[config.mk]
export PLATFORM = asap7
export DESIGN_NAME = fifo_pop_stream_adapter
export DESIGN_NICKNAME = d
export VERILOG_FILES = /design/src/rtl/fifo_pop_stream_adapter_pkg.sv /design/src/rtl/fifo_pop_stream_adapter_ring.sv /design/src/rtl/fifo_pop_stream_adapter.sv
export SDC_FILE = /design/constraint.sdc
export NUM_CORES = 1
export LEC_CHECK = 0
export ABC_AREA = 1
export BUFFER_PORTS_ARGS = -buffer_cell BUFx2_ASAP7_75t_R
export CORE_MARGIN = 0.75
export CORE_UTILIZATION = 59
export CORNER = TC
export DETAILED_ROUTE_END_ITERATION = 16
export GPL_TIMING_DRIVEN = 0
export PLACE_DENSITY = 0.79
export RECOVER_POWER = 50
export SYNTH_ARGS = -nofsm -noshare
export SYNTH_HDL_FRONTEND = slang
export SYNTH_SLANG_ARGS = --single-unit
[constraint.sdc]
# times in ps, capacitances in fF
create_clock -name clk -period 381 [get_ports clk]
set_clock_uncertainty 15 [all_clocks]
set_input_delay 76.2 -clock clk [delete_from_list [all_inputs] [get_ports clk]]
set_output_delay 76.2 -clock clk [all_outputs]
set_load 0.5 [all_outputs]
[src/rtl/fifo_pop_stream_adapter_pkg.sv]
// Shared defaults and sizing helpers for the FIFO pop-to-stream adapter.
package fifo_pop_stream_adapter_pkg;

    localparam int unsigned DEF_DATA_WIDTH = 32;
    localparam int unsigned DEF_BUF_DEPTH  = 4;
    localparam int unsigned DEF_CNT_WIDTH  = 32;

    // Index width for a power-of-two ring of the given depth (never below 1 bit).
    function automatic int unsigned ptr_width(input int unsigned depth);
        return (depth > 1) ? $clog2(depth) : 1;
    endfunction

endpackage

[src/rtl/fifo_pop_stream_adapter_ring.sv]
// Register-array circular buffer: push, pop, showahead head word and entry count.
module fifo_pop_stream_adapter_ring
    import fifo_pop_stream_adapter_pkg::*;
#(
    parameter int unsigned DATA_WIDTH = DEF_DATA_WIDTH,
    parameter int unsigned DEPTH      = DEF_BUF_DEPTH
) (
    input  logic                    clk,
    input  logic                    reset_n,
    input  logic                    push,
    input  logic [DATA_WIDTH-1:0]   push_data,
    input  logic                    pop,
    output logic [DATA_WIDTH-1:0]   head_data_c,
    output logic [$clog2(DEPTH):0]  count,
    output logic                    drop_c
);

    localparam int unsigned PTR_W = ptr_width(DEPTH);
    localparam int unsigned CNT_W = $clog2(DEPTH) + 1;

    logic [DATA_WIDTH-1:0] mem [DEPTH];
    logic [PTR_W-1:0]      rd_ptr;
    logic [PTR_W-1:0]      wr_ptr;
    logic                  full;
    logic                  do_pop;
    logic                  do_push;

    // A full ring still accepts a push when the head leaves in the same cycle.
    assign full        = (count == CNT_W'(DEPTH));
    assign do_pop      = pop & (count != '0);
    assign do_push     = push & (~full | do_pop);
    assign drop_c      = push & full & ~do_pop;
    assign head_data_c = mem[rd_ptr];

    always_ff @(posedge clk or negedge reset_n) begin
        if (!reset_n) begin
            rd_ptr <= '0;
            wr_ptr <= '0;
            count  <= '0;
        end else begin
            if (do_push) begin
                wr_ptr <= wr_ptr + PTR_W'(1);
            end
            if (do_pop) begin
                rd_ptr <= rd_ptr + PTR_W'(1);
            end
            case ({do_push, do_pop})
                2'b10:   count <= count + CNT_W'(1);
                2'b01:   count <= count - CNT_W'(1);
                default: count <= count;
            endcase
        end
    end

    // Storage is intentionally left out of reset.
    always_ff @(posedge clk) begin
        if (do_push) begin
            mem[wr_ptr] <= push_data;
        end
    end

endmodule

[src/rtl/fifo_pop_stream_adapter.sv]
// Pops a non-showahead FIFO on credit and re-presents the words as a valid/ready stream.
module fifo_pop_stream_adapter
    import fifo_pop_stream_adapter_pkg::*;
#(
    parameter int unsigned DATA_WIDTH = DEF_DATA_WIDTH,
    parameter int unsigned BUF_DEPTH  = DEF_BUF_DEPTH,
    parameter int unsigned CNT_WIDTH  = DEF_CNT_WIDTH
) (
    input  logic                        clk,
    input  logic                        reset_n,
    output logic                        fifo_pop_enable,
    input  logic                        fifo_pop_valid,
    input  logic [DATA_WIDTH-1:0]       fifo_pop_data,
    input  logic                        fifo_pop_empty,
    output logic                        out_valid,
    output logic [DATA_WIDTH-1:0]       out_data,
    input  logic                        out_ready,
    output logic [$clog2(BUF_DEPTH):0]  occupancy,
    output logic [CNT_WIDTH-1:0]        word_count,
    output logic                        protocol_error
);

    localparam int unsigned OCC_W = $clog2(BUF_DEPTH) + 1;
    localparam int unsigned SUM_W = OCC_W + 1;

    logic armed;
    logic inflight;
    logic wr_valid;
    logic rd_fire;
    logic drop_c;

    // armed stays low for the first cycle after reset so a stale pop_valid is discarded.
    assign wr_valid  = fifo_pop_valid & armed;
    assign out_valid = (occupancy != '0);
    assign rd_fire   = out_valid & out_ready;

    // Only pop when the word, plus any already in flight, is guaranteed a buffer slot.
    assign fifo_pop_enable = armed & ~fifo_pop_empty &
                             ((SUM_W'(occupancy) + SUM_W'(inflight)) < SUM_W'(BUF_DEPTH));

    fifo_pop_stream_adapter_ring #(
        .DATA_WIDTH (DATA_WIDTH),
        .DEPTH      (BUF_DEPTH)
    ) u_ring (
        .clk         (clk),
        .reset_n     (reset_n),
        .push        (wr_valid),
        .push_data   (fifo_pop_data),
        .pop         (rd_fire),
        .head_data_c (out_data),
        .count       (occupancy),
        .drop_c      (drop_c)
    );

    always_ff @(posedge clk or negedge reset_n) begin
        if (!reset_n) begin
            armed          <= 1'b0;
            inflight       <= 1'b0;
            word_count     <= '0;
            protocol_error <= 1'b0;
        end else begin
            armed    <= 1'b1;
            inflight <= fifo_pop_enable;
            if (rd_fire) begin
                word_count <= word_count + CNT_WIDTH'(1);
            end
            if ((wr_valid & ~inflight) | drop_c) begin
                protocol_error <= 1'b1;
            end
        end
    end

endmodule

==> reports/results.md, run 1 <==
* overall via count from detail_route: 7979
* weighted congestion reported at the end of routability-driven placement: 0.565
* post-layout instance count excluding filler cells: 1181
* TritonCTS Buffers: 17
* nature of the critical path endpoint: output port
* fraction of the yosys area taken by sequential cells: 45.9%
* worst-case setup margin in the final layout: -2.78 ps
* total setup violations reported at the end of the flow: 10
* P&R area growth vs syn: 19.3%
* detailed-router iteration count before antenna repair: 3
* Via-to-Cell Ratio: 6.76
* origin of the worst min-delay path: fifo_pop_data[17]
* die height: 15.5 um
* worst flop-to-flop path startpoint: u_ring.count[0]$_DFFE_PN0P_
* result of the run: complete, but fails checks
* min Tclk post-route: 384 ps
* Die Footprint: 241 um2
* ranking of synthesized cells by area: DFFHQNx1 (32%), AO21x1 (20%), NOR2x1 (14%), DFFASRHQNx1 (14%), NAND2x1 (5.4%)
* floorplan row count: 51
* max-capacitance violation count: 0
* post-route standard cell area excluding fillers: 139 um2
* Startpoint Class: register
* Post-DRT Antenna Nets: 0
* biggest fanout along the worst timing path: 5
* leakage power: 111 nW
* most repeated cell in the gate-level netlist after synthesis: AO21x1
* Cell Pwr Density: 20700 nW/um2
* cell accounting for the most synthesized area: DFFHQNx1
* warning count from the yosys run: 1
* maximum number of pins on one net before global-route repair: 43
* routed wire length: 2240 um
* hold depth: 2
* share of final-layout standard cells stronger than drive strength 1: 24.4%
* synthesized instance count: 868
* violated checks: negative setup slack
* first-iteration detailed-routing DRC count: 196
* crit share post-route: 101%
* cell total after placement: 1118
* x dimension of the die: 15.5 um
* post-placement cell area: 129 um2
* Pins Over Slew Limit: 0
* share of async-settable or async-resettable flops after synthesis: 24.7%
* number of H-tree levels: 4
* Worst R2R Path Depth: 8
* Mapped Area: 116 um2
* Starting Density: 60.3%
* type of the worst setup path: reg -> out
* number of register bits inferred by synthesis: 170
* sum of net half-perimeters after detailed placement: 1550 um
* top-level port count: 107
* total routing usage reported by global routing: 11.3%
* number of nets at the end of the flow: 1103
* clk sink count: 170
* worst reg2reg path endpoint: u_ring.mem[3][4]$_DFFE_PP_
* worst hold path type: in -> reg
* worst slew margin relative to its limit: 43.2%
* maximum clock frequency: 2610 MHz
* ranking of synthesized cells by instance count: AO21x1 (260), NOR2x1 (182), DFFHQNx1 (128), NAND2x1 (72), INVx1 (49)
* Final Hold Fails: 0
* unrepaired setup endpoints after global routing: true
* most used flip-flop cell after synthesis: DFFHQNx1
* share of Yosys cell area claimed by the top area cell type: 32.1%
* core footprint: 193 um2
* setup slack on the worst flop-to-flop path: 7 ps
* routed length per placed instance: 1.89 um
* DRC Markers: 0
* later-pin clock latency in the skew report: 85 ps
* data arrival time of the critical path: 293 ps
* post-synthesis area per instance: 0.134 um2
* number of global-route vias before repair: 7486
* clock root buffer master: BUFx4
* Worst Hold Path EP: u_ring.mem[0][17]$_DFFE_PP_
* Slew @ Worst Pin: 182 ps
* count of different cell masters after synthesis: 25
* number of I/O port buffers: 106
* required time at the worst-slack endpoint: 290 ps
* clock-pin slew reported for the worst setup and hold paths after clock tree synthesis: 17 ps
* Worst IR Drop VDD: 7.03 mV
* total grt overflow: 0
* CTS tree: done
* global-route wire length before repair: 3570 um
* worst-case clock buffer depth: 2
* total inserted antenna cells: 0
metrics by stage:
step	util, %	hold slack, ps	setup TNS, ps	power (mW)	setup slack, ps
final	72.0	3.34	-17.1	2.87	-2.78
after global routing	72.0	0.00674	-479	2.96	-15.1
after CTS	70.9	0.228	-8.05	2.83	-1.67
after detailed placement	66.8	41.5	0	2.28	53.3
after global placement	66.8	42.6	0	2.27	54.7
after floorplan	-	38.7	0	2.03	80.6
area by class of cell:
type	count	area, um2
Multi-Input combinational cell	597	55.8
Fill cell	1026	54.0
Buffer	48	5.66
Inverter	52	2.33
Sequential cell	170	53.2
Tie cell	43	1.88
Timing Repair Buffer	137	10.4
Tap cell	102	2.97
Clock buffer	24	5.13
Clock inverter	8	1.20
worst max-delay path: stages (launching register included):
cell and delay (ps):
DFFASRHQNx1 67, INVx2 16, BUFx6f 24, BUFx3 21
AO21x1 21, AO21x1 24, NAND2x1 13, BUFx2 20
cells by family (layout without fill, tap and decap cells):
group,count (synthesis),in the layout,synth area share (%)
simple gates,297,297,23.3
compound gates,266,266,20.2
flops,170,170,45.9
buf+inv,100,269,5.98
xor+xnor,34,34,4.70
other cells,1,43,0.0377
metal layers:
metal	up-vias	routed length, um	track usage, %
M7	-	0	0
M6	0	0	0
M5	0	58	3.19
M4	67	222	3.20
M3	487	1080	22.3
M2	4257	880	26.8
M1	3168	-	-
layout by cell type, fill, tap and decap left out:
cell type	Yosys	final
AO21x1	260	260
NOR2x1	182	183
BUFx2	28	130
DFFHQNx1	128	128
NAND2x1	72	73
INVx1	49	50
TIEHIx1	1	43
DFFASRHQNx1	42	42
BUFx3	6	34
XOR2x2	34	34
BUFx10	0	20
BUFx6f	14	17
AND3x1	14	14
AND2x2	7	7
NOR3x1	5	5
NAND3x1	5	5
BUFx12f	0	4
AOI21x1	4	4
OR3x1	3	3
AND4x1	3	3
INVx5	0	3
INVx2	2	2
OAI21x1	2	2
CKINVDCx5p33	0	2
BUFx24	0	2
NAND2x2	2	1
INVx4	0	1
NOR2x2	2	1
OR2x2	1	1
OR4x1	1	1
BUFx4	0	1
INVx6	0	1
INVx3	1	1
BUFx4f	0	1
worst max-delay path by stage:
stage | depth (start not counted) | start | end
floorplan | 7 | u_ring.count[0]$_DFFE_PN0P_ | u_ring.mem[0][0]$_DFFE_PP_
global placement | 7 | u_ring.count[0]$_DFFE_PN0P_ | u_ring.mem[0][30]$_DFFE_PP_
detailed placement | 7 | u_ring.count[0]$_DFFE_PN0P_ | u_ring.mem[1][14]$_DFFE_PP_
CTS | 7 | u_ring.rd_ptr[1]$_DFFE_PN0P_ | out_data[26]
global route | 7 | u_ring.rd_ptr[1]$_DFFE_PN0P_ | out_data[23]
finish | 7 | u_ring.rd_ptr[1]$_DFFE_PN0P_ | out_data[31]
state kept, by name (all words and copies together), names as in the netlist:
register	flops
u_ring.rd_ptr	2
u_ring.mem	128
protocol_error	1
u_ring.wr_ptr	2
u_ring.count	3
inflight	1
armed	1
word_count	32
what timing repair did:
item                                    4_1_cts  5_1_grt
hold endpoints to repair                      4       53
pin swaps                                     0        0
setup buffers                                 5        0
gates cloned                                  0        2
hold buffers                                  2       22
endpoints found under the setup margin       32       32
gates resized for setup                      33       29
power breakdown:
group          switching, mW  leakage [nW]  internal (mW)  total, mW
sequential             0.174          36.7          0.927       1.10
combinational          0.543          65.8          0.717       1.26
clock                  0.211          8.71          0.294      0.505
total                  0.928           111           1.94       2.87
(Power assumes the default switching activity.)
==> inputs of run 2 (changes only) <==
--- a/config.mk
+++ b/config.mk
@@ -6,7 +6,8 @@
 export NUM_CORES = 1
 export LEC_CHECK = 0
 export ABC_AREA = 1
-export BUFFER_PORTS_ARGS = -buffer_cell BUFx2_ASAP7_75t_R
+export BUFFER_PORTS_ARGS = -buffer_cell BUFx4_ASAP7_75t_R
+export CORE_ASPECT_RATIO = 0.6
 export CORE_MARGIN = 0.75
 export CORE_UTILIZATION = 59
 export CORNER = TC
@@ -17,3 +18,4 @@
 export SYNTH_ARGS = -nofsm -noshare
 export SYNTH_HDL_FRONTEND = slang
 export SYNTH_SLANG_ARGS = --single-unit
+export TNS_END_PERCENT = 10
==> run 2 against run 1 <==
- the run still ends with negative setup slack unresolved
- critical path depth is the same
- design area grew 0.21%
- via count grew 2.6%
- count of clock-buffer cells in the layout grew 4
- setup slack lost 6.1 ps
- sequential power is essentially flat
- sequential share of layout area shrank 0.081 points
- flip-flop and latch count is the same
- largest cell class unchanged
==> reports/results.md, run 2 (synthesized netlist as in run 1, its figures left out) <==
* clock-pin slew reported for the worst setup and hold paths after clock tree synthesis: 17 ps, about the same
* Worst Setup Slack post-DPL: 51.9 ps, -1.36 ps
* CTS tree: done
* result of the run: complete, but fails checks
* number of global-route vias before repair: 7255, -3.1%
* commonest cells after routing, fill and taps aside: AO21x1 (260), NOR2x1 (182), DFFHQNx1 (128), BUFx4 (100), NAND2x1 (74)
* number of nets at the end of the flow: 1080, -2.1%
* floorplan row count: 40, -22%
* required time at the worst-slack endpoint: 290 ps, about the same
* most frequent CP cell: AO21x1
* number of I/O port buffers: 106, unchanged
* top-level port count: 107, unchanged
* worst slew margin relative to its limit: 40.8%, -2.4 points
* biggest fanout along the worst timing path: 8, +3
* critical path's slowest cell: DFFASRHQNx1
* FF/Latch Area: 53.2 um2, unchanged
* post-route standard cell area excluding fillers: 139 um2, +0.21%
* DRC Markers: 0, unchanged
* first-iteration detailed-routing DRC count: 129, -34%
* max-capacitance violation count: 0, unchanged
* maximum number of pins on one net before global-route repair: 43, unchanged
* clock root buffer master: BUFx4
* nature of the critical path endpoint: output port
* type of the worst setup path: reg -> out
* Via-to-Cell Ratio: 7.21, +6.7%
* TritonCTS Buffers: 17, unchanged
* worst hold margin: 5.62 ps, +2.28 ps
* detailed-router iteration count before antenna repair: 4, +1
* total of fill cells in the finished design: 1086, +5.8%
* overall via count from detail_route: 8186, +2.6%
* leakage power: 116 nW, +3.9%
* worst hold path type: in -> reg
* routed wire length: 2340 um, +4.5%
* later-pin clock latency in the skew report: 86 ps, about the same
* worst-case setup margin in the final layout: -8.89 ps, -6.12 ps
* maximum clock frequency: 2560 MHz, -1.6%
* Startpoint Class: register
* total inserted antenna cells: 0, unchanged
* min Tclk post-route: 390 ps, +6.12 ps
* total setup violations reported at the end of the flow: 32, +22
* total grt overflow: 0, unchanged
* max reg flops: 128, unchanged
* worst-case clock buffer depth: 2, unchanged
* Worst IR Drop VDD: 7.89 mV, +12%
* routed length per placed instance: 2.06 um, +8.7%
* clk sink count: 170, unchanged
* largest registers ranked by flip-flop count: u_ring.mem x128, word_count x32, u_ring.count x3
* weighted congestion reported at the end of routability-driven placement: 0.564, -0.12%
* sum of net half-perimeters after detailed placement: 1670 um, +8.2%
* Starting Density: 59.4%, -0.86 points
* Post-DRT Antenna Nets: 0, unchanged
* Die Footprint: 243 um2, +0.58%
* P&R area growth vs syn: 19.6%
* die height: 12.4 um, -20%
* violated checks: negative setup slack
* crit-path cells: INVx2 -> BUFx6f -> BUFx12f -> AO21x1 -> AO21x1 -> NAND2x1 -> BUFx4
* register with the most flip-flops: u_ring.mem
* share of final-layout standard cells stronger than drive strength 1: 22.7%, -1.6 points
* largest stage delay on the critical path: 67 ps, about the same
* Slew @ Worst Pin: 189 ps, +7.71 ps
* area occupied by multi-input gates: 55.8 um2, unchanged
* core footprint: 195 um2, +1.4%
* post-placement cell area: 131 um2, +1.9%
* total routing usage reported by global routing: 12.0%, +0.73 points
* x dimension of the die: 19.6 um, +26%
* data arrival time of the critical path: 299 ps, +6 ps
* most common library cell in the layout ignoring fill and taps: AO21x1
* unrepaired setup endpoints after global routing: true
* Final Hold Fails: 0, unchanged
* global-route wire length before repair: 3660 um, +2.4%
* Pins Over Slew Limit: 0, unchanged
* Cell Pwr Density: 21100 nW/um2, +2.2%
* crit share post-route: 102%, +1.6 points
* number of H-tree levels: 4, unchanged
## run 2: report_power, final
group          switching (mW)  internal, mW
logic                   0.553         0.766
clock network           0.202         0.315
registers               0.173         0.928
## run 2: stage by stage
| step | TNS (ps) | cells | utilization [%] | total power [mW] |
|---|---|---|---|---|
| 3_3_place_gp | 0 | 1096 | 67.1 | 2.36 |
| 6_report | -163 | 1136 | 71.1 | 2.94 |
| 3_5_place_dp | 0 | 1096 | 67.1 | 2.37 |
| 2_1_floorplan | 0 | 910 | - | 2.03 |
| 5_1_grt | -732 | 1136 | 71.1 | 3.03 |
| 4_1_cts | -266 | 1136 | 71.3 | 2.94 |
## run 2: what timing repair did
action,4_1_cts,5_1_grt
hold endpoints to repair,42,0
setup endpoints to repair,32,32
gates resized for setup,45,9
hold buffers,1,0
setup buffers,4,0
pin swaps,3,6
gates cloned,3,0
## run 2: worst max-delay path: cells and delay by family, from the launching register on
kind,cells,cell delay (ps)
AO/OA/AOI/OAI,2,46
buffers and inverters,4,85
AND/OR/NAND/NOR,1,12
flip-flops,1,67
## run 2: layout make-up
type,instances,area share (%)
clock inverter,4,0.409
tie,43,1.35
multi-input combinational,597,40.2
timing repair buffer,114,8.37
sequential,170,38.3
tap,80,1.68
buffer,48,3.84
inverter,52,1.69
clock buffer,28,4.14
## run 2: path summary, 6_finish.rpt
check | start | to | slack (ps) | cells after the start
min in group asynchronous | reset_n | word_count[7]$_DFFE_PN0P_ | 22 | 2
max in group asynchronous | reset_n | word_count[30]$_DFFE_PN0P_ | 277 | 2
min reg2reg | protocol_error$_DFFE_PN0P_ | protocol_error$_DFFE_PN0P_ | 41 | 1
min | fifo_pop_data[7] | u_ring.mem[1][7]$_DFFE_PP_ | 6 | 2
max | u_ring.rd_ptr[1]$_DFFE_PN0P_ | out_data[27] | -9 | 7
max reg2reg | u_ring.count[0]$_DFFE_PN0P_ | u_ring.mem[2][24]$_DFFE_PP_ | 4 | 8
## run 2: routing by layer
metal / GRT usage [%] / vias up / routed length [um]
M3: 20.0 / 628 / 943
M2: 32.8 / 4356 / 1000
M1: - / 3122 / -
M5: 2.60 / 2 / 58
M4: 4.39 / 78 / 332
M7: 0 / - / 0
M6: 0 / 0 / 2
==> inputs of run 3 (changes only) <==
==> constraint.sdc (replaced) <==
# times in ps, capacitances in fF
create_clock -name clk -period 381 [get_ports clk]
set_clock_uncertainty 15 [all_clocks]
set_input_delay 76.2 -clock clk [delete_from_list [all_inputs] [get_ports clk]]
set_output_delay 76.2 -clock clk [all_outputs]
set_load 1 [all_outputs]
==> run 3 against run 2 <==
- the flow still finishes with violations (negative setup slack)
- die area stayed put
- setup slack worse by 0.78 ps
- count of clock-buffer cells in the layout stayed put
- largest cell class unchanged
- global-route usage hardly changed
- power is 0.79% higher
- first-iteration DRC count is 11% higher
- register-to-register slack hardly changed
- critical endpoint unchanged
- sequential power hardly changed
- critical path type unchanged
- critical path depth stayed put
- maximum frequency is 0.20% lower
- flip-flop and latch count stayed put
==> reports/results.md, run 3 (synthesized netlist as in run 1, its figures left out) <==
* largest registers ranked by flip-flop count: u_ring.mem x128, word_count x32, u_ring.count x3
* nature of the critical path endpoint: output port
* max-capacitance violation count: 0, unchanged
* share of final-layout standard cells stronger than drive strength 1: 22.7%, unchanged
* floorplan row count: 40, unchanged
* Startpoint Class: register
* sum of net half-perimeters after detailed placement: 1670 um, unchanged
* worst setup path startpoint: u_ring.rd_ptr[1]$_DFFE_PN0P_
* most common library cell in the layout ignoring fill and taps: AO21x1
* unrepaired setup endpoints after global routing: true
* most frequent CP cell: AO21x1
* Worst Hold Path EP: u_ring.mem[1][7]$_DFFE_PP_
* number of nets at the end of the flow: 1080, unchanged
* total inserted antenna cells: 0, unchanged
* maximum clock frequency: 2560 MHz, -0.20%
* routed length per placed instance: 2.05 um, -0.26%
* global-route wire length before repair: 3660 um, about the same
* x dimension of the die: 19.6 um, unchanged
* max reg flops: 128, unchanged
* Core Util, Final: 71.1%, about the same
* first-iteration detailed-routing DRC count: 143, +11%
* total routing usage reported by global routing: 12.0%, about the same
* data arrival time of the critical path: 299 ps, about the same
* Worst R2R Path Depth: 8, unchanged
* type of the worst setup path: reg -> out
* clock root buffer master: BUFx4
* delay-heaviest family, CP: buffers and inverters
* overall via count from detail_route: 8149, -0.45%
* DRC Markers: 0, unchanged
* sw frac: 32.1%, +0.49 points
* Int Power: 2.01 mW, about the same
* number of I/O port buffers: 106, unchanged
* CTS tree: done
* clk sink count: 170, unchanged
* routed wire length: 2330 um, -0.26%
* biggest fanout along the worst timing path: 8, unchanged
* detailed-router iteration count before antenna repair: 4, unchanged
* share of power burned in registers: 37.2%, -0.3 points
* clock-pin slew reported for the worst setup and hold paths after clock tree synthesis: 17 ps, about the same
* worst reg2reg path endpoint: u_ring.mem[2][24]$_DFFE_PP_
* worst-case clock buffer depth: 2, unchanged
* top-level port count: 107, unchanged
* share of power burned in combinational logic: 45.4%, +0.5 points
* violated checks: negative setup slack
* hold depth: 2, unchanged
* cell total after placement: 1096, unchanged
* required time at the worst-slack endpoint: 290 ps, about the same
* setup slack on the worst flop-to-flop path: 3 ps, about the same
* Via-to-Cell Ratio: 7.17, -0.45%
* min Tclk post-route: 391 ps, +0.785 ps
* total setup violations reported at the end of the flow: 32, unchanged
* P&R area growth vs syn: 19.6%, about the same
* total grt overflow: 0, unchanged
* worst hold margin: 5.89 ps, +0.268 ps
* Starting Density: 59.4%, unchanged
* Worst IR Drop VDD: 8.10 mV, +2.7%
* core footprint: 195 um2, unchanged
* later-pin clock latency in the skew report: 86 ps, about the same
* maximum number of pins on one net before global-route repair: 43, unchanged
* worst-case setup margin in the final layout: -9.68 ps, -0.785 ps
* register with the most flip-flops: u_ring.mem
* Slew @ Worst Pin: 198 ps, +8.81 ps
* worst hold path type: in -> reg
* number of global-route vias before repair: 7253, -0.028%
* TritonCTS Buffers: 17, unchanged
* commonest cells after routing, fill and taps aside: AO21x1 (260), NOR2x1 (182), DFFHQNx1 (128), BUFx4 (100), NAND2x1 (74)
* worst flop-to-flop path startpoint: u_ring.count[0]$_DFFE_PN0P_
* leakage power: 116 nW, about the same
* worst slew margin relative to its limit: 38.0%, -2.8 points
* result of the run: complete, but fails checks
* Final Hold Fails: 0, unchanged
* crit share post-route: 103%, +0.21 points
* Post-DRT Antenna Nets: 0, unchanged
* Clock power frac: 17.4%, -0.2 points
* critical path's slowest cell: DFFASRHQNx1
* Die Footprint: 243 um2, unchanged
* CP bufs+invs: 4, unchanged
* weighted congestion reported at the end of routability-driven placement: 0.564, unchanged
* die height: 12.4 um, unchanged
* post-layout instance count excluding filler cells: 1136, unchanged
* Pins Over Slew Limit: 0, unchanged
* Cell Pwr Density: 21300 nW/um2, +0.76%
* net switching power of the design: 0.949 mW, +2.3%
* number of H-tree levels: 4, unchanged
* origin of the worst min-delay path: fifo_pop_data[7]
* largest stage delay on the critical path: 67 ps, about the same
* crit-path cells: INVx2 -> BUFx6f -> BUFx12f -> AO21x1 -> AO21x1 -> NAND2x1 -> BUFx4
* Levels on crit path: 7, unchanged
## run 3: changes by cell type in the layout (fill, tap and decap cells not counted)
cell / previous run / this run
BUFx3: 21 / 20
BUFx4f: 11 / 12
## run 3: cell type report
type / count / area (um2)
clock inverter: 4 / 0.569
sequential: 170 / 53.2
buffer: 48 / 5.34
clock buffer: 28 / 5.74
inverter: 52 / 2.35
fill: 1089 / 56.5
tap: 80 / 2.33
tie: 43 / 1.88
multi-input combinational: 597 / 55.8
timing repair buffer: 114 / 11.6
## run 3: routing by layer
metal	vias to the layer above	global-route usage, %	routed length, um	part of all wire (%)
M2	4309	32.8	998	43
M7	-	0	0	0
M1	3122	-	-	-
M5	2	2.60	60	2.6
M4	89	4.39	331	14
M6	0	0	2	0.086
M3	627	20.0	937	40
## run 3: worst max-delay path by stage
stage	to	slack [ps]
2_1_floorplan	u_ring.mem[0][0]$_DFFE_PP_	81
3_3_place_gp	out_data[1]	52
3_5_place_dp	out_data[1]	51
4_1_cts	out_data[20]	-12
5_1_grt	out_data[24]	-23
6_report	out_data[27]	-10
## run 3: power by group through the flow
stage	combinational (mW)	clock [mW]	sequential [mW]
floorplan	0.958	0	1.10
global placement	1.27	0	1.11
detailed placement	1.27	0	1.12
CTS	1.35	0.519	1.10
global route	1.41	0.534	1.11
finish	1.34	0.516	1.10
## run 3: stage by stage
| stage | TNS, ps | worst slack (ps) | total power, mW | cell area, um2 |
|---|---|---|---|---|
| floorplan | 0 | 80.6 | 2.06 | 118 |
| global placement | 0 | 52.1 | 2.38 | 131 |
| detailed placement | 0 | 51.2 | 2.39 | 131 |
| CTS | -261 | -11.8 | 2.97 | 139 |
| global route | -751 | -23.5 | 3.06 | 139 |
| finish | -188 | -9.68 | 2.96 | 139 |
## run 3: what timing repair did
item	CTS	global route
resized for setup	49	6
endpoints found under the hold margin	42	0
setup buffers	4	0
setup endpoints to repair	32	32
hold buffers	1	0
gates cloned	3	0
pin swaps	5	5
